This run uses the IHP SG13G2 PDK with a modified .lib file. The gates' delay, capacitance and power values were changed, so the results differ from those of the original IHP SG13G2. The other PDK files (.lef, .gds, wire RC) are unchanged.

### config.mk
export PLATFORM = ihp-sg13g2
export DESIGN_NAME = rtc_evt_log
export DESIGN_NICKNAME = d
export VERILOG_FILES = /design/src/rtl/rtc_evt_pkg.sv /design/src/rtl/rtc_evt_fifo.sv /design/src/rtl/rtc_evt_log.sv
export SDC_FILE = /design/constraint.sdc
export NUM_CORES = 1
export LEC_CHECK = 0
export BUFFER_PORTS_ARGS = -buffer_cell sg13g2_buf_4
export CORE_MARGIN = 30
export CORE_UTILIZATION = 51
export DETAILED_ROUTE_END_ITERATION = 7
export LIB_FILES = /design/modified/sg13g2_stdcell_typ_1p20V_25C.lib
export PLACE_DENSITY_LB_ADDON = 0.08
export SETUP_SLACK_MARGIN = 0.05
export SLEW_MARGIN = 30
export SYNTH_ARGS = -nofsm -noshare
export SYNTH_HDL_FRONTEND = slang
export SYNTH_SLANG_ARGS = --single-unit
### constraint.sdc
create_clock -name clk_i -period 0.8 [get_ports clk_i]
set_input_delay 0.16 -clock clk_i [delete_from_list [all_inputs] [get_ports clk_i]]
set_output_delay 0.16 -clock clk_i [all_outputs]
set_load 0.005 [all_outputs]
### src/rtl/rtc_evt_pkg.sv
// Shared types for the RTC event logger: timestamp widths and the stored entry format.
// The entry carries an 8-bit sequence number only when RTC_EVT_LOG_SEQ_EN is defined.
package rtc_evt_pkg;

  localparam int unsigned RTC_DATE_W  = 32;
  localparam int unsigned RTC_CLOCK_W = 22;
  localparam int unsigned SEQ_W       = 8;

  typedef struct packed {
`ifdef RTC_EVT_LOG_SEQ_EN
    logic [SEQ_W-1:0]       seq;
`endif
    logic [RTC_DATE_W-1:0]  date;
    logic [RTC_CLOCK_W-1:0] clock;
  } rtc_ts_t;

endpackage

### src/rtl/rtc_evt_fifo.sv
// Synchronous FIFO of rtc_ts_t entries with wrapping pointers and a separate occupancy count.
// A push while full is accepted only when a pop frees a slot in the same cycle.
module rtc_evt_fifo
  import rtc_evt_pkg::*;
#(
  parameter  int unsigned DEPTH = 4,
  localparam int unsigned CNT_W = $clog2(DEPTH + 1),
  localparam int unsigned PTR_W = $clog2(DEPTH)
) (
  input  logic             clk_i,
  input  logic             rstn_i,
  input  logic             push_i,
  input  logic             pop_i,
  input  rtc_ts_t          wdata_i,
  output rtc_ts_t          rdata_o,
  output logic             full_o,
  output logic             empty_o,
  output logic [CNT_W-1:0] count_o
);

  rtc_ts_t          mem [DEPTH];
  logic [PTR_W-1:0] wr_ptr;
  logic [PTR_W-1:0] rd_ptr;
  logic [CNT_W-1:0] count_q;
  logic             do_push;
  logic             do_pop;

  assign full_o  = (count_q == CNT_W'(DEPTH));
  assign empty_o = (count_q == '0);
  assign do_pop  = pop_i & ~empty_o;
  assign do_push = push_i & (~full_o | do_pop);

  always_ff @(posedge clk_i) begin
    if (!rstn_i) begin
      wr_ptr  <= '0;
      rd_ptr  <= '0;
      count_q <= '0;
    end else begin
      if (do_push) wr_ptr <= wr_ptr + PTR_W'(1);
      if (do_pop)  rd_ptr <= rd_ptr + PTR_W'(1);
      count_q <= count_q + CNT_W'(do_push) - CNT_W'(do_pop);
    end
  end

  // Storage needs no reset: the read side is qualified by the occupancy count.
  always_ff @(posedge clk_i) begin
    if (do_push) mem[wr_ptr] <= wdata_i;
  end

  assign rdata_o = mem[rd_ptr];
  assign count_o = count_q;

endmodule

### src/rtl/rtc_evt_log.sv
// Timestamped RTC event logger: edge-detects event_i, queues {date, clock}, flags drops, raises irq.
// Define RTC_EVT_LOG_SEQ_EN to add an 8-bit per-event sequence number and the seq_o port.
module rtc_evt_log
  import rtc_evt_pkg::*;
#(
  parameter  int unsigned DEPTH = 4,
  localparam int unsigned CNT_W = $clog2(DEPTH + 1)
) (
  input  logic                   clk_i,
  input  logic                   rstn_i,
  input  logic                   event_i,
  input  logic [RTC_DATE_W-1:0]  date_i,
  input  logic [RTC_CLOCK_W-1:0] clock_i,
  input  logic                   irq_enable_i,
  input  logic                   pop_i,
  input  logic                   clear_overflow_i,
  output logic                   valid_o,
  output logic [RTC_DATE_W-1:0]  ts_date_o,
  output logic [RTC_CLOCK_W-1:0] ts_clock_o,
  output logic [CNT_W-1:0]       count_o,
  output logic                   overflow_o,
`ifdef RTC_EVT_LOG_SEQ_EN
  output logic [SEQ_W-1:0]       seq_o,
`endif
  output logic                   irq_o
);

  logic             evt_q;
  logic             push;
  logic             drop;
  logic             full;
  logic             empty;
  logic             overflow_q;
  logic             irq_q;
  logic [CNT_W-1:0] count;
  rtc_ts_t          wdata;
  rtc_ts_t          head;

  assign push = event_i & ~evt_q;
  // A full FIFO only loses the push when no pop frees a slot in the same cycle.
  assign drop = push & full & ~pop_i;

`ifdef RTC_EVT_LOG_SEQ_EN
  logic [SEQ_W-1:0] seq_q;

  always_ff @(posedge clk_i) begin
    if (!rstn_i)   seq_q <= '0;
    else if (push) seq_q <= seq_q + SEQ_W'(1);
  end
`endif

  always_comb begin
    wdata       = '0;
    wdata.date  = date_i;
    wdata.clock = clock_i;
`ifdef RTC_EVT_LOG_SEQ_EN
    wdata.seq   = seq_q;
`endif
  end

  always_ff @(posedge clk_i) begin
    if (!rstn_i) begin
      evt_q      <= 1'b0;
      overflow_q <= 1'b0;
      irq_q      <= 1'b0;
    end else begin
      evt_q <= event_i;
      if (drop)                  overflow_q <= 1'b1;
      else if (clear_overflow_i) overflow_q <= 1'b0;
      irq_q <= irq_enable_i & ((count != '0) | overflow_q);
    end
  end

  rtc_evt_fifo #(.DEPTH(DEPTH)) u_fifo (
    .clk_i   (clk_i),
    .rstn_i  (rstn_i),
    .push_i  (push),
    .pop_i   (pop_i),
    .wdata_i (wdata),
    .rdata_o (head),
    .full_o  (full),
    .empty_o (empty),
    .count_o (count)
  );

  assign valid_o    = ~empty;
  assign ts_date_o  = empty ? '0 : head.date;
  assign ts_clock_o = empty ? '0 : head.clock;
  assign count_o    = count;
  assign overflow_o = overflow_q;
  assign irq_o      = irq_q;
`ifdef RTC_EVT_LOG_SEQ_EN
  assign seq_o      = empty ? '0 : head.seq;
`endif

endmodule

### ihp-sg13g2_excerpts/config.mk
# From ihp-sg13g2/config.mk (excerpt)
# The design's config.mk overrides what is set with ?=.
export DONT_USE_CELLS += \
sg13g2_lgcp_1 \
sg13g2_sighold \
sg13g2_slgcp_1 \
sg13g2_dfrbp_2
export CORE_MARGIN ?= 17.5
export PLACE_DENSITY ?= 0.65
export MIN_ROUTING_LAYER    ?= Metal2
export MAX_ROUTING_LAYER    ?= Metal5
### ihp-sg13g2_excerpts/tech.lef
# From ihp-sg13g2/lef/sg13g2_tech.lef (excerpt)
LAYER Metal1
  TYPE ROUTING ;
  DIRECTION HORIZONTAL ;
  PITCH 0.42 ;
  WIDTH 0.16 ;
END Metal1
LAYER Metal2
  TYPE ROUTING ;
  DIRECTION VERTICAL ;
  PITCH 0.48 ;
  WIDTH 0.20 ;
END Metal2
LAYER Metal3
  TYPE ROUTING ;
  DIRECTION HORIZONTAL ;
  PITCH 0.42 ;
  WIDTH 0.20 ;
END Metal3
LAYER Metal4
  TYPE ROUTING ;
  DIRECTION VERTICAL ;
  PITCH 0.48 ;
  WIDTH 0.20 ;
END Metal4
LAYER Metal5
  TYPE ROUTING ;
  DIRECTION HORIZONTAL ;
  PITCH 0.42 ;
  WIDTH 0.20 ;
END Metal5
# From ihp-sg13g2/lef/sg13g2_stdcell.lef (excerpt)
SITE CoreSite
  CLASS CORE ;
  SIZE 0.48 BY 3.78 ;
END CoreSite
### ihp-sg13g2_excerpts/setRC.tcl
# From ihp-sg13g2/setRC.tcl (excerpt)
# Resistance in kohm and capacitance in pF, per um of wire. Final timing uses extracted values instead.
set_layer_rc -layer Metal2 -resistance 2.53519E-03 -capacitance 1.69121E-04
set_layer_rc -layer Metal3 -resistance 1.54329E-03 -capacitance 1.82832E-04
set_layer_rc -layer Metal4 -resistance 6.31424E-04 -capacitance 1.66454E-04
set_layer_rc -layer Metal5 -resistance 6.84051E-04 -capacitance 8.57431E-05
set_wire_rc -signal -resistance 2.07259E-03 -capacitance 1.73072E-04
set_wire_rc -clock -resistance 2.48603E-03 -capacitance 1.44812E-04
### ihp-sg13g2_excerpts/modified/cells.lib
/* modified .lib: these are not the original PDK's values */
/* An excerpt, not the whole library; the values are the modified ones that the flow read. It holds,
   for a selection of cell families, the type with the most total area after synthesis of the first
   run. Some cells of the worst setup path after synthesis of the first run are included. Some of
   that path's arcs have their delay table, with only the index points near the path's slews and
   loads. Of an arc's conditions, only those that set its delay on the path are kept. The other
   tables are samples, cut to their first index points. Other cells, attributes and tables are
   omitted. */
/* /design/modified/sg13g2_stdcell_typ_1p20V_25C.lib (modified) */
library (sg13g2_stdcell_typ_1p20V_25C) {
  delay_model : table_lookup;
  capacitive_load_unit (1,pf);
  leakage_power_unit : "1pW";
  time_unit : "1ns";
  voltage_unit : "1V";
  nom_voltage : 1.2;
  power_lut_template (POWER_7x7ds1) {
    variable_1 : input_transition_time;
    variable_2 : total_output_net_capacitance;
  }
  lu_table_template (TIMING_DELAY_7x7ds1) {
    variable_1 : input_net_transition;
    variable_2 : total_output_net_capacitance;
  }
  power_lut_template (passive_POWER_7x1ds1) {
    variable_1 : input_transition_time;
  }
  cell (sg13g2_a21oi_1) {
    area : 9.072;
    cell_leakage_power : 183.163;
    pin (Y) {
      direction : "output";
      function : "!((A1*A2)+B1)";
      max_capacitance : 0.3;
      timing () {
        related_pin : "A1";
        timing_sense : negative_unate;
        timing_type : combinational;
        cell_rise (TIMING_DELAY_7x7ds1) {
          index_1 ("0.0186, 0.0966, 0.174");
          index_2 ("0.001, 0.0234, 0.039");
          values ( \
            "0.0431574, 0.164407, 0.247237", \
            "0.066836, 0.194269, 0.277489", \
            "0.0797977, 0.219376, 0.303655" \
          );
        }
      }
    }
    pin (A1) {
      direction : "input";
      capacitance : 0.00403865;
    }
    pin (A2) {
      direction : "input";
      capacitance : 0.00408632;
    }
    pin (B1) {
      direction : "input";
      capacitance : 0.00385691;
    }
  }
  cell (sg13g2_and2_1) {
    area : 9.072;
    cell_leakage_power : 107.336;
    pin (X) {
      direction : "output";
      function : "(A*B)";
      max_capacitance : 0.3;
      timing () {
        related_pin : "B";
        timing_sense : positive_unate;
        timing_type : combinational;
        cell_fall (TIMING_DELAY_7x7ds1) {
          index_1 ("0.0186, 0.0966");
          index_2 ("0.001, 0.0234");
          values ( \
            "0.0485414, 0.0931924", \
            "0.0769191, 0.122463" \
          );
        }
      }
    }
    pin (A) {
      direction : "input";
      capacitance : 0.00292394;
    }
    pin (B) {
      direction : "input";
      capacitance : 0.00291654;
    }
  }
  cell (sg13g2_buf_16) {
    area : 45.36;
    cell_leakage_power : 1676.32;
    pin (X) {
      direction : "output";
      function : "A";
      max_capacitance : 4.8;
      internal_power () {
        related_pin : "A";
        rise_power (POWER_7x7ds1) {
          index_1 ("0.0186, 0.0966");
          index_2 ("0.001, 0.3744");
          values ( \
            "0.072515, 0.0806972", \
            "0.0713747, 0.0770539" \
          );
        }
      }
    }
    pin (A) {
      direction : "input";
      capacitance : 0.0160269;
    }
  }
  cell (sg13g2_buf_2) {
    area : 9.072;
    pin (X) {
      direction : "output";
      function : "A";
      max_capacitance : 0.6;
      timing () {
        related_pin : "A";
        timing_sense : positive_unate;
        timing_type : combinational;
        cell_rise (TIMING_DELAY_7x7ds1) {
          index_1 ("0.0186, 0.0966, 0.174");
          index_2 ("0.0468, 0.078, 0.1296");
          values ( \
            "0.0782452, 0.10538, 0.149989", \
            "0.102128, 0.129233, 0.173811", \
            "0.118066, 0.145212, 0.189846" \
          );
        }
      }
    }
    pin (A) {
      direction : "input";
      capacitance : 0.0024621;
    }
  }
  cell (sg13g2_dfrbpq_1) {
    area : 48.9888;
    cell_leakage_power : 469.675;
    pin (Q) {
      direction : "output";
      function : "IQ";
      max_capacitance : 0.3;
      timing () {
        related_pin : "CLK";
        timing_sense : non_unate;
        timing_type : rising_edge;
        cell_rise (TIMING_DELAY_7x7ds1) {
          index_1 ("0.0186, 0.0966, 0.174");
          index_2 ("0.001, 0.0234");
          values ( \
            "0.123486, 0.175029", \
            "0.153168, 0.205165", \
            "0.173446, 0.225348" \
          );
        }
      }
    }
    pin (CLK) {
      direction : "input";
      capacitance : 0.00293586;
      internal_power () {
        rise_power (passive_POWER_7x1ds1) {
          index_1 ("0.0186, 0.0966, 0.174");
          values ( \
            "0.0175644, 0.0169502, 0.0169922" \
          );
        }
      }
    }
    pin (D) {
      direction : "input";
      capacitance : 0.0015048;
    }
    pin (RESET_B) {
      direction : "input";
      capacitance : 0.00539186;
    }
    ff (IQ,IQN) {
      clear : "RESET_B'";
      clocked_on : "CLK";
      next_state : "D";
    }
  }
  cell (sg13g2_inv_1) {
    area : 5.4432;
    cell_leakage_power : 48.5125;
    pin (Y) {
      direction : "output";
      function : "!(A)";
      max_capacitance : 0.3;
      timing () {
        related_pin : "A";
        timing_sense : negative_unate;
        timing_type : combinational;
        cell_rise (TIMING_DELAY_7x7ds1) {
          index_1 ("0.0186, 0.0966");
          index_2 ("0.001, 0.0234, 0.039");
          values ( \
            "0.0129558, 0.053485, 0.0807263", \
            "0.025095, 0.0802488, 0.108575" \
          );
        }
      }
    }
    pin (A) {
      direction : "input";
      capacitance : 0.00321154;
    }
  }
  cell (sg13g2_mux2_1) {
    area : 18.144;
    cell_leakage_power : 396.606;
    pin (X) {
      direction : "output";
      function : "(!S*A0)+(S*A1)";
      max_capacitance : 0.3;
      internal_power () {
        related_pin : "S";
        rise_power (POWER_7x7ds1) {
          index_1 ("0.0186, 0.0966, 0.174");
          index_2 ("0.001, 0.0234, 0.039");
          values ( \
            "0.00880447, 0.00917365, 0.00920032", \
            "0.00871587, 0.00906633, 0.00912298", \
            "0.0086856, 0.00896739, 0.00902714" \
          );
        }
      }
    }
    pin (A0) {
      direction : "input";
      capacitance : 0.00350349;
    }
    pin (A1) {
      direction : "input";
      capacitance : 0.00363461;
    }
    pin (S) {
      direction : "input";
      capacitance : 0.00636339;
    }
  }
  cell (sg13g2_mux4_1) {
    area : 38.1024;
    pin (X) {
      direction : "output";
      function : "(A0*(!S0*!S1))+(A1*(S0*!S1))+(A2*(!S0*S1))+(A3*(S0*S1))";
      max_capacitance : 0.3;
      timing () {
        related_pin : "S0";
        timing_sense : negative_unate;
        timing_type : combinational;
        when : "(A2 * !A3 * S1)";
        cell_fall (TIMING_DELAY_7x7ds1) {
          index_1 ("0.0186, 0.0966, 0.174, 0.3294");
          index_2 ("0.001, 0.0234");
          values ( \
            "0.140281, 0.198561", \
            "0.168788, 0.226966", \
            "0.186973, 0.245088", \
            "0.213731, 0.271708" \
          );
        }
      }
    }
    pin (A0) {
      direction : "input";
      capacitance : 0.00350582;
    }
    pin (A1) {
      direction : "input";
      capacitance : 0.00347727;
    }
    pin (A2) {
      direction : "input";
      capacitance : 0.00350412;
    }
    pin (A3) {
      direction : "input";
      capacitance : 0.00358194;
    }
    pin (S0) {
      direction : "input";
      capacitance : 0.0103935;
    }
    pin (S1) {
      direction : "input";
      capacitance : 0.00632274;
    }
  }
  cell (sg13g2_nand3_1) {
    area : 9.072;
    cell_leakage_power : 71.4915;
    pin (Y) {
      direction : "output";
      function : "!(A*B*C)";
      max_capacitance : 0.3;
      timing () {
        related_pin : "A";
        timing_sense : negative_unate;
        timing_type : combinational;
        cell_rise (TIMING_DELAY_7x7ds1) {
          index_1 ("0.0186, 0.0966");
          index_2 ("0.001, 0.0234");
          values ( \
            "0.0169083, 0.0589956", \
            "0.0325342, 0.0873629" \
          );
        }
      }
    }
    pin (A) {
      direction : "input";
      capacitance : 0.00368611;
    }
    pin (B) {
      direction : "input";
      capacitance : 0.00385215;
    }
    pin (C) {
      direction : "input";
      capacitance : 0.00381334;
    }
  }
  cell (sg13g2_nor2_1) {
    area : 7.2576;
    cell_leakage_power : 126.044;
    pin (Y) {
      direction : "output";
      function : "!(A+B)";
      max_capacitance : 0.3;
      timing () {
        related_pin : "A";
        timing_sense : negative_unate;
        timing_type : combinational;
        cell_rise (TIMING_DELAY_7x7ds1) {
          index_1 ("0.0186, 0.0966");
          index_2 ("0.001, 0.0234");
          values ( \
            "0.0230713, 0.0951044", \
            "0.0360858, 0.112222" \
          );
        }
      }
    }
    pin (A) {
      direction : "input";
      capacitance : 0.00279743;
    }
    pin (B) {
      direction : "input";
      capacitance : 0.00268554;
    }
  }
  cell (sg13g2_o21ai_1) {
    area : 9.072;
    cell_leakage_power : 111.443;
    pin (Y) {
      direction : "output";
      function : "!((A1+A2)*B1)";
      max_capacitance : 0.3;
      timing () {
        related_pin : "A1";
        timing_sense : negative_unate;
        timing_type : combinational;
        cell_rise (TIMING_DELAY_7x7ds1) {
          index_1 ("0.0186, 0.0966");
          index_2 ("0.001, 0.0234");
          values ( \
            "0.0481259, 0.161011", \
            "0.0686508, 0.184343" \
          );
        }
      }
    }
    pin (A1) {
      direction : "input";
      capacitance : 0.0034727;
    }
    pin (A2) {
      direction : "input";
      capacitance : 0.00344082;
    }
    pin (B1) {
      direction : "input";
      capacitance : 0.00330592;
    }
  }
  cell (sg13g2_or2_1) {
    area : 9.072;
    cell_leakage_power : 180.385;
    pin (X) {
      direction : "output";
      function : "(A+B)";
      max_capacitance : 0.3;
      timing () {
        related_pin : "A";
        timing_sense : positive_unate;
        timing_type : combinational;
        cell_rise (TIMING_DELAY_7x7ds1) {
          index_1 ("0.0186, 0.0966, 0.174");
          index_2 ("0.001, 0.0234, 0.039");
          values ( \
            "0.0518574, 0.112554, 0.152512", \
            "0.086048, 0.147226, 0.187233", \
            "0.108097, 0.170075, 0.210044" \
          );
        }
      }
    }
    pin (A) {
      direction : "input";
      capacitance : 0.00234531;
    }
    pin (B) {
      direction : "input";
      capacitance : 0.00218226;
    }
  }
  cell (sg13g2_tiehi) {
    area : 7.2576;
    cell_leakage_power : 85.3572;
    pin (L_HI) {
      direction : "output";
      function : "1";
    }
  }
  cell (sg13g2_xnor2_1) {
    area : 14.5152;
    cell_leakage_power : 231.773;
    pin (Y) {
      direction : "output";
      function : "!(A^B)";
      max_capacitance : 0.3;
      timing () {
        related_pin : "A";
        timing_sense : non_unate;
        timing_type : combinational;
        cell_rise (TIMING_DELAY_7x7ds1) {
          index_1 ("0.0186, 0.0966");
          index_2 ("0.001, 0.0234");
          values ( \
            "0.0342695, 0.117441", \
            "0.0516208, 0.137707" \
          );
        }
      }
    }
    pin (A) {
      direction : "input";
      capacitance : 0.00505961;
    }
    pin (B) {
      direction : "input";
      capacitance : 0.00457948;
    }
  }
}
(results with the modified .lib)
* Cells and area after synthesis of the first run, for the excerpt's cell types *
instances and area
  cell                           count  area (µm²)
  dfrbpq_1                       228    11169.4
  mux2_1                         216    3919.1
  mux4_1                         54     2057.5
  buf_16                         21     952.6
  and2_1                         57     517.1
  buf_2                          8      72.6
  nand3_1                        8      72.6
  a21oi_1                        5      45.4
  xnor2_1                        3      43.5
  inv_1                          5      27.2
  nor2_1                         3      21.8
  or2_1                          2      18.1
  o21ai_1                        1      9.1
  tiehi                          1      7.3
  types not in the excerpt (17)  41     469.9
  all cells                      653    19403.2

* Slew, load and delay along the worst setup path after synthesis of the first run *
No wires, ideal clock.

start of the path
  path type = register to output
  launch clock arrival = 0.0000 ns

arcs
  cell      arc       edges         input slew (ns)  load capacitance (pF)  arc delay (ns)  arrival at the output (ns)
  dfrbpq_1  CLK to Q  rise to rise  0.0000           0.0025                 0.1199          0.1199
  buf_2     A to X    rise to rise  0.0181           0.0621                 0.0914          0.2112
  buf_2     A to X    rise to rise  0.0837           0.1239                 0.1649          0.3761
  mux4_1    S0 to X   rise to fall  0.1611           0.0029                 0.1888          0.5649
  and2_1    B to X    fall to fall  0.0285           0.0050                 0.0601          0.6250

at the end point
  data arrival time = 0.6250 ns
  required time = 0.6400 ns
  setup slack = 0.0150 ns

(results with the modified .lib)
==> results.toml, run 1 <==
[status]
status = "finished, violations left"
violations = "negative setup slack"

[floorplanning]
start_util_pct = 51.8
tap-cell-count = 0
die_w_um = 255
fp.dieH_um = 255
design.die.area_sq_um = 65100
design.core.area_sq_um = 37500
row_count = 51
io_pins = 120

[place]
gp_congestion = 0.528
hpwl_um = 24900
io_buffers = 119

[layout]
layout-drive-gt1-share_pct = 24.4
synthToLayoutAreaGrowth_pct = 36.2
finalNetCount = 1164
fillCellCount = 1540
antenna-diode-count = 0

[yosys]
synth_area_leaders = "dfrbpq_1 58%, mux2_1 20%, mux4_1 11%"
syn_inst = 653
ys_ff_latch = 228
synth_simple_gate_area_share_pct = 4.11
synth_comb_area_leader = "multiplexers"
syn-cell-area_sq_um = 19400
synth.distinct_cells = 31
synth_most_common_cell = "dfrbpq_1"
yosys.area.top_type_share_pct = 57.6
synth_compound_gate_area_share_pct = 0.561
ys.warnings.count = 1
synthTopCellsByCount = "228 x dfrbpq_1, 216 x mux2_1, 57 x and2_1, 54 x mux4_1, 21 x buf_16"
synthMuxAreaShare_pct = 30.8
synthXorXnorAreaFrac_pct = 0.299
syn_avg_cell_area_sq_um = 29.7
yosysTopAreaCell = "dfrbpq_1"
yosysSeqAreaShare_pct = 57.6
synth-main-ff-cell = "dfrbpq_1"

[sta]
drv_fanout = 0
clock_skew_ns = 0.00334
timing.final.crit_share_pct = 113
final_hold_viol_count = 0
finalSetupViolations = 55
rsz0062_at_grt = "yes"
setup_slack_ns = -0.101
maxSlewHeadroom_pct = 94.8
final_max_slew_viol_count = 0
hold_ws_ns = 0.111
min_period_ns = 0.901
fmax_mhz = 1110
worstMarginPinSlew_ns = 0.132

[clock_tree]
clk_pin_slew_ns = 0.01
cts_tree = "done"
cts_htree_levels = 3
clock_sinks = 228
clockRootBuffer = "buf_8"
cts_max_path_buffers = 3
hold_buffers = 0
cts_buffers = 38
clk_latency_ns = 0.17

[power_and_ir_drop]
power_density_nw_per_um2 = 1810
ir_worst_vdd_mv = 32.3
power_mw = 47.9
p_leak_nw = 1300

[critical_path]
cp.arrival_ns = 0.74
cp-end-kind = "output pin"
critical_path_class = "reg -> out"
cp-start-kind = "flip-flop"
critPathRequiredTime_ns = 0.64
crit_fanout = 6

[grt]
grt_pass1_wl_um = 49600
grt_pass1_vias = 6753
grt_max_degree = 9
grt.overflow.total = 0
antenna_found_initial = 0
grt_util_all_layers_pct = 6.61

[worst_hold_path]
hp-class = "in -> reg"

[routing]
ant_nets = 0
drt_iter0_drc = 221
dr.pass1.iters = 6
num_vias = 5895
drc = 0
wl_metal3_um = 14900
metal4_length_um = 228
wire_per_inst_um = 29.5
wirelength_um = 32600
vias_per_cell = 5.33
wl_metal2_um = 17500

[run]
drv_cap = 0
## routing by layer
metal / GRT usage [%] / share of wire [%] / vias to the layer above
Metal5: 0 / 0 / -
Metal1: - / - / 3312
Metal2: 15.7 / 54 / 2551
Metal4: 0.0595 / 0.70 / 0
Metal3: 11.1 / 46 / 32
## final cells by class
type                       instances  area, sq um  area share [%]
multi-input combinational        370         6950            26.3
clock buffer                      41         1660            6.29
sequential                       228        11200            42.3
clock inverter                     1         10.9          0.0412
tie                              228         1650            6.26
timing repair buffer             233         4950            18.7
inverter                           5         27.2           0.103
## metrics by stage
step                util [%]  area, sq um  std cells  TNS, ns  worst slack [ns]
finish                  70.5        26400       1106    -4.05            -0.101
CTS                     68.3        25600       1092    -5.73            -0.122
global route            70.5        26400       1106   -11.19            -0.149
floorplan                  -        21100        880        0            0.0150
detailed placement      61.1        22900       1036    -1.02           -0.0260
global placement        61.1        22900       1036   -0.501           -0.0220
## power breakdown
group          internal, mW  total [mW]  switching, mW
clock network          6.60        9.97           3.37
registers              31.5        32.8           1.27
logic                  3.61        5.13           1.51
total                  41.7        47.9           6.15
## final timing paths
check,cells after the start,from,slack (ns),to
worst max-delay path,5,flip-flop,-0.10,ts_date_o[16]
worst min register to register,2,u_fifo.rd_ptr[1]$_SDFFE_PN0P_,0.22,u_fifo.rd_ptr[1]$_SDFFE_PN0P_
worst min-delay path,2,event_i,0.11,evt_q$_SDFF_PN0_
worst max register to register,8,u_fifo.count_o[1]$_SDFF_PN0_,0.01,u_fifo.mem[3][17]$_DFFE_PP_
## critical path: stages (launching register included)
cell and delay (ns):
dfrbpq_2 0.17, buf_16 0.06, buf_8 0.06, mux4_1 0.18, and2_1 0.06, buf_4 0.04
## logic make-up after synthesis
kind of cell           count (synthesis)
multiplexers                         270
other                                  1
AO/OA/AOI/OAI                         10
buffers and inverters                 54
XOR/XNOR                               4
flip-flops                           228
AND/OR/NAND/NOR                       86
## what timing repair did
| item | 4_1_cts | 5_1_grt |
|---|---|---|
| endpoints found under the setup margin | 243 | 268 |
| pin swaps | 21 | 13 |
| setup buffers | 14 | 14 |
| resized for setup | 74 | 56 |
## cell usage in the layout, fill, tap and decap left out, types with 14 or more instances in the layout
| cell type | n |
|---|---|
| buf_8 | 40 |
| buf_16 | 80 |
| tiehi | 228 |
| and2_1 | 56 |
| buf_1 | 16 |
| dfrbpq_1 | 224 |
| buf_4 | 124 |
| mux2_1 | 216 |
| buf_2 | 14 |
| mux4_1 | 54 |
## state kept, by name (all words and copies together) (netlist names), named ones only
| signal | cells |
|---|---|
| evt_q | 1 |
| irq_o | 1 |
| overflow_o | 1 |
| u_fifo.count_o | 3 |
| u_fifo.mem | 216 |
| u_fifo.rd_ptr | 2 |
| u_fifo.wr_ptr | 2 |
(Power assumes the default switching activity.)
==> run 2, diff against run 1 <==
--- a/config.mk
+++ b/config.mk
@@ -10,7 +10,7 @@
 export CORE_UTILIZATION = 51
 export DETAILED_ROUTE_END_ITERATION = 7
 export LIB_FILES = /design/modified/sg13g2_stdcell_typ_1p20V_25C.lib
-export PLACE_DENSITY_LB_ADDON = 0.08
+export PLACE_DENSITY = 0.76
 export SETUP_SLACK_MARGIN = 0.05
 export SLEW_MARGIN = 30
 export SYNTH_ARGS = -nofsm -noshare
==> constraint.sdc (replaced) <==
create_clock -name clk_i -period 0.8 [get_ports clk_i]
set_input_delay 0.08 -clock clk_i [delete_from_list [all_inputs] [get_ports clk_i]]
set_output_delay 0.08 -clock clk_i [all_outputs]
set_load 0.005 [all_outputs]
(results with the modified .lib)
==> run 2 against run 1 <==
  * The flow still finishes with violations (negative setup slack)
  * Clock power hardly changed
  * Setup slack better by 0.076 ns
  * Global-route usage is 0.21 points higher
  * Non-clock buffer count is 14 lower
  * Wire length is 4.1% higher
  * Sequential share of layout area is 0.65 points higher
  * Largest power group unchanged
  * Highest routed layer unchanged
==> results.toml, run 2 (synthesis gave the netlist of run 1 again) <==
[floorplanning]
io_pins = 120
design.die.area_sq_um = 65100
row_count = 51
design.core.area_sq_um = 37500
start_util_pct = 51.8
fp.dieH_um = 255
die_w_um = 255
tap-cell-count = 0

[routing]
metal4_length_um = 135
wl_metal3_um = 14300
dr.pass1.iters = 4
ant_nets = 0
wl_metal2_um = 19600
num_vias = 6038
wire_per_inst_um = 31.1
drt_iter0_drc = 217
vias_per_cell = 5.53
drc = 0
wirelength_um = 34000

[sta]
worstMarginPinSlew_ns = 0.128
rsz0062_at_grt = "yes"
maxSlewHeadroom_pct = 94.9
final_hold_viol_count = 0
finalSetupViolations = 54
fmax_mhz = 1210
setup_tns_ns = -0.452
timing.final.crit_share_pct = 103
min_period_ns = 0.825
clock_skew_ns = 0.00294
drv_fanout = 0
setup_slack_ns = -0.0247
hold_ws_ns = 0.0242
final_max_slew_viol_count = 0

[power_and_ir_drop]
comb_power_share_pct = 10.5
ir_worst_vdd_mv = 31.2
pwr-share-clk_pct = 20.9
p_leak_nw = 1350
power.switching_mw = 6.23
internal_power_mw = 41.6
p_seq_share_pct = 68.6
power_mw = 47.9
power_density_nw_per_um2 = 1840
p_sw_share_pct = 13.0

[clock_tree]
clk_pin_slew_ns = 0.01
cts_htree_levels = 3
cts_tree = "done"
clockRootBuffer = "buf_8"
clock_sinks = 228
cts_buffers = 38
cts_max_path_buffers = 3
clk_latency_ns = 0.17

[layout]
top_register = "u_fifo.mem"
antenna-diode-count = 0
largest_reg_flops = 216
synthToLayoutAreaGrowth_pct = 34.2
final_common_cell = "tiehi"
layout-drive-gt1-share_pct = 23.5
layout_common_cells = "228 x tiehi, 226 x dfrbpq_1, 216 x mux2_1"
finalNetCount = 1150

[grt]
grt_max_degree = 9
grt_pass1_wl_um = 50900
grt_util_all_layers_pct = 6.82
grt_pass1_vias = 6858
antenna_found_initial = 0
grt.overflow.total = 0

[critical_path]
cp_num_buf_inv = 5
path_cells = "buf_8 > or3_1 > buf_4 > buf_16 > buf_2 > and2_1 > buf_4"
max_stage_delay_ns = 0.14
cp-start-kind = "flip-flop"
cp-end-kind = "output pin"
crit_family = "buffers and inverters"
cp.arrival_ns = 0.74
crit_fanout = 8
critical_path_class = "reg -> out"
critPathRequiredTime_ns = 0.72
path_common_cell = "buf_4"
cpMaxStageDelayCell = "dfrbpq_2"

[status]
status = "finished, violations left"
violations = "negative setup slack"

[run]
drv_cap = 0

[place]
io_buffers = 119
gp_congestion = 0.520
hpwl_um = 24300

[worst_hold_path]
hp-class = "in -> reg"
[run 2: cell count changes in the layout (fill, tap and decap cells not counted)]
cell / change
a21oi_2: -1
buf_16: -8
dfrbpq_2: -2
a21oi_1: +1
buf_1: -4
dfrbpq_1: +2
buf_8: -1
buf_2: -6
buf_4: +5
[run 2: area by class of cell]
class	count	area (sq um)
clock inverter	1	10.9
timing repair buffer	219	4550
sequential	228	11200
clock buffer	41	1660
tie	228	1650
inverter	5	27.2
multi-input combinational	370	6950
fill	1499	11400
[run 2: worst paths after layout]
check	slack [ns]	startpoint	to	depth (start not counted)
max	-0.02	u_fifo.count_o[2]$_SDFF_PN0_	ts_date_o[19]	7
min	0.02	irq_enable_i	irq_o$_SDFF_PN0_	2
max reg2reg	0	u_fifo.count_o[2]$_SDFF_PN0_	u_fifo.mem[3][35]$_DFFE_PP_	8
min reg2reg	0.23	u_fifo.rd_ptr[1]$_SDFFE_PN0P_	flip-flop	2
[run 2: power groups by stage]
stage	Clock [mW]	Sequential (mW)	Combinational (mW)
floorplan	0	32.5	3.43
global placement	0	32.9	4.37
detailed placement	0	33.0	4.44
CTS	10.1	32.9	5.00
global route	10.5	33.1	5.42
finish	9.99	32.8	5.03
[run 2: repair_timing]
action / CTS / global route
pin swaps: 6 / 1
hold buffers: 0 / 0
endpoints found under the setup margin: 242 / 270
gates resized for setup: 126 / 16
setup buffers: 17 / 7
endpoints found under the hold margin: 0 / 0
[run 2: per-layer routing]
| layer | vias up | part of all wire, % | track usage, % |
|---|---|---|---|
| Metal3 | 33 | 42 | 10.5 |
| Metal2 | 2724 | 58 | 17.5 |
| Metal4 | 0 | 0.40 | 0 |
| Metal5 | - | 0 | 0 |
| Metal1 | 3281 | - | - |
[run 2: stage by stage]
stage	instance area, sq um	utilization (%)	worst slack (ns)	cells
after floorplan	21100	-	0.0229	880
after global placement	22500	60.2	-0.00217	1026
after detailed placement	22500	60.2	-0.0187	1026
after CTS	25800	69.0	-0.0624	1085
after global routing	26000	69.5	-0.104	1092
final	26000	69.5	-0.0247	1092
==> run 3, diff against run 2 <==
--- a/config.mk
+++ b/config.mk
@@ -5,12 +5,14 @@
 export SDC_FILE = /design/constraint.sdc
 export NUM_CORES = 1
 export LEC_CHECK = 0
+export ABC_AREA = 1
 export BUFFER_PORTS_ARGS = -buffer_cell sg13g2_buf_4
 export CORE_MARGIN = 30
 export CORE_UTILIZATION = 51
 export DETAILED_ROUTE_END_ITERATION = 7
 export LIB_FILES = /design/modified/sg13g2_stdcell_typ_1p20V_25C.lib
-export PLACE_DENSITY = 0.76
+export PLACE_DENSITY = 0.73
+export RECOVER_POWER = 50
 export SETUP_SLACK_MARGIN = 0.05
 export SLEW_MARGIN = 30
 export SYNTH_ARGS = -nofsm -noshare
==> constraint.sdc (replaced) <==
create_clock -name clk_i -period 1 [get_ports clk_i]
set_input_delay 0.1 -clock clk_i [delete_from_list [all_inputs] [get_ports clk_i]]
set_output_delay 0.1 -clock clk_i [all_outputs]
set_load 0.005 [all_outputs]
(results with the modified .lib)
==> run 3 against run 2 <==
  * Final area shrank 0.96%
  * Global-route usage grew 0.62 points
  * Setup slack gained 0.14 ns
  * Largest power group unchanged
  * Largest cell class unchanged
  * Count of clock-buffer cells in the layout is the same
  * Sequential cell count is the same
  * The flow now finishes without violations
  * Non-clock buffer count grew 75
  * Via count grew 54%
  * Critical path type unchanged
  * First-iteration DRC count grew to 2.5 times the previous value
==> results.toml, run 3 <==
[layout]
multi_input_area_sq_um = 6800
layout_common_cells = "228 x tiehi, 226 x dfrbpq_1, 179 x nor2_1"
synthToLayoutAreaGrowth_pct = 26.8
finalNetCount = 1827
layout-drive-gt1-share_pct = 13.2
antenna-diode-count = 0
final_common_cell = "tiehi"
top_register = "u_fifo.mem"
ff_latch_area_sq_um = 11200
largest_reg_flops = 216
fillCellCount = 1989

[yosys]
synth_most_common_cell = "dfrbpq_1"
ys.warnings.count = 1
synth.distinct_cells = 24
yosys.area.top_type_share_pct = 54.9
synth-main-ff-cell = "dfrbpq_1"
yosysSeqAreaShare_pct = 54.9
ys_ff_latch = 228
syn_avg_cell_area_sq_um = 15.7
syn-cell-area_sq_um = 20300
synth_area_leaders = "dfrbpq_1 55%, a21oi_1 7.3%, o21ai_1 7.3%"
yosysTopAreaCell = "dfrbpq_1"
syn_inst = 1296
synthTopCellsByCount = "228 x dfrbpq_1, 177 x nor2_1, 173 x inv_1, 164 x nand2_1"

[critical_path]
cp-endpoint = "ts_clock_o[2]"
worstReg2RegStart = "u_fifo.count_o[2]$_SDFF_PN0_"
cp-start-kind = "flip-flop"
cp_num_cells = 7
r2r_end = "u_fifo.mem[0][14]$_DFFE_PP_"
rrSetupSlack_ns = 0.12
cp_num_buf_inv = 4
crit_fanout = 8
ff2ff_path_depth = 10
path_common_cell = "buf_4"
critical_path_class = "reg -> out"
cp.arrival_ns = 0.79
max_stage_delay_ns = 0.15
critPathRequiredTime_ns = 0.90
cp-end-kind = "output pin"
cpMaxStageDelayCell = "dfrbpq_1"
path_cells = "buf_8 > buf_4 > buf_1 > a21oi_1 > a22oi_1 > nor2_1 > buf_4"
crit_family = "buffers and inverters"

[floorplanning]
die_w_um = 260
design.die.area_sq_um = 67400
start_util_pct = 51.9
design.core.area_sq_um = 39200
row_count = 52
io_pins = 120
tap-cell-count = 0
fp.dieH_um = 260

[routing]
wire_per_inst_um = 21.7
drt_iter0_drc = 551
ant_nets = 0
num_vias = 9296
dr.pass1.iters = 5
wirelength_um = 38400
vias_per_cell = 5.25
drc = 0

[power_and_ir_drop]
ir_worst_vdd_mv = 65.5
pwr-share-clk_pct = 17.4
p_seq_share_pct = 61.0
internal_power_mw = 37.8
comb_power_share_pct = 21.6
p_leak_nw = 1350
power_mw = 46.0
p_sw_share_pct = 17.9
power_density_nw_per_um2 = 1790
power.switching_mw = 8.23

[worst_hold_path]
min_path_cells = 3
hp-class = "in -> reg"

[grt]
antenna_found_initial = 0
grt_util_all_layers_pct = 7.44
grt_max_degree = 9
grt_pass1_vias = 9532
grt_pass1_wl_um = 61000
grt.overflow.total = 0

[sta]
maxSlewHeadroom_pct = 91.8
clock_skew_ns = 0.00400
worstMarginPinSlew_ns = 0.206
timing.final.crit_share_pct = 88.7
setup_tns_ns = 0
final_max_slew_viol_count = 0
hold_ws_ns = 0.0369
drv_fanout = 0
min_period_ns = 0.887
rsz0062_at_grt = "yes"
fmax_mhz = 1130
final_hold_viol_count = 0
setup_slack_ns = 0.113
finalSetupViolations = 0

[clock_tree]
cts_htree_levels = 3
clock_sinks = 228
clk_pin_slew_ns = 0.01
clk_latency_ns = 0.17
clockRootBuffer = "buf_8"
hold_buffers = 0
cts_max_path_buffers = 3
cts_tree = "done"
cts_buffers = 38

[place]
hpwl_um = 30100
gp_congestion = 0.524
io_buffers = 119
place_ws_ns = 0.104

[run]
drv_cap = 0

[status]
status = "finished clean"
## run 3: power groups by stage
stage | sequential (mW) | combinational (mW) | clock [mW]
after floorplan | 27.8 | 6.73 | 0
after global placement | 28.1 | 9.46 | 0
after detailed placement | 28.2 | 9.69 | 0
after CTS | 28.1 | 9.84 | 8.11
after global routing | 28.3 | 11.0 | 8.43
final | 28.1 | 9.94 | 8.01
## run 3: worst min path at each step
stage | end | startpoint | slack [ns]
2_1_floorplan | evt_q$_SDFF_PN0_ | event_i | 0.16
6_report | irq_o$_SDFF_PN0_ | irq_enable_i | 0.04
5_1_grt | evt_q$_SDFF_PN0_ | event_i | 0.01
3_5_place_dp | irq_o$_SDFF_PN0_ | irq_enable_i | 0.20
3_3_place_gp | irq_o$_SDFF_PN0_ | irq_enable_i | 0.20
4_1_cts | irq_o$_SDFF_PN0_ | irq_enable_i | 0.02
## run 3: metal layers
metal / part of all wire (%) / routed length (um) / vias up / GRT usage [%]
Metal5: 0.16 / 60 / - / 0
Metal4: 2.6 / 1010 / 5 / 0.0881
Metal3: 42 / 15900 / 179 / 11.4
Metal2: 56 / 21400 / 4048 / 19.0
Metal1: - / - / 5064 / -
## run 3: final cells by class
class | count | area share (%)
Timing Repair Buffer | 294 | 13.6
Clock buffer | 41 | 6.45
Inverter | 175 | 3.77
Multi-Input combinational cell | 802 | 26.4
Sequential cell | 228 | 43.3
Clock inverter | 1 | 0.0422
Tie cell | 228 | 6.42
## run 3: per-stage QoR
stage | utilization, % | area [sq um] | std cells
floorplan | - | 22000 | 1523
global placement | 60.9 | 23800 | 1719
detailed placement | 60.9 | 23800 | 1719
CTS | 65.3 | 25600 | 1764
global route | 65.8 | 25800 | 1769
finish | 65.8 | 25800 | 1769
## run 3: cell families after synthesis
group                  share of synthesized area [%]
AND/OR/NAND/NOR                                 15.9
other                                         0.0357
AO/OA/AOI/OAI                                   17.4
flip-flops                                      54.9
XOR/XNOR                                       0.143
buffers and inverters                           11.6
## run 3: worst reg2reg max path, delay by kind of cell (launching register included)
| family | cells | stage delay (ns) |
|---|---|---|
| compound gates | 1 | 0.03 |
| simple gates | 5 | 0.31 |
| buf+inv | 4 | 0.29 |
| flops | 1 | 0.16 |
## run 3: what timing repair did
item	4_1_cts	5_1_grt
resized for setup	15	41
pin swaps	3	23
endpoints found under the setup margin	51	59
setup buffers	3	5
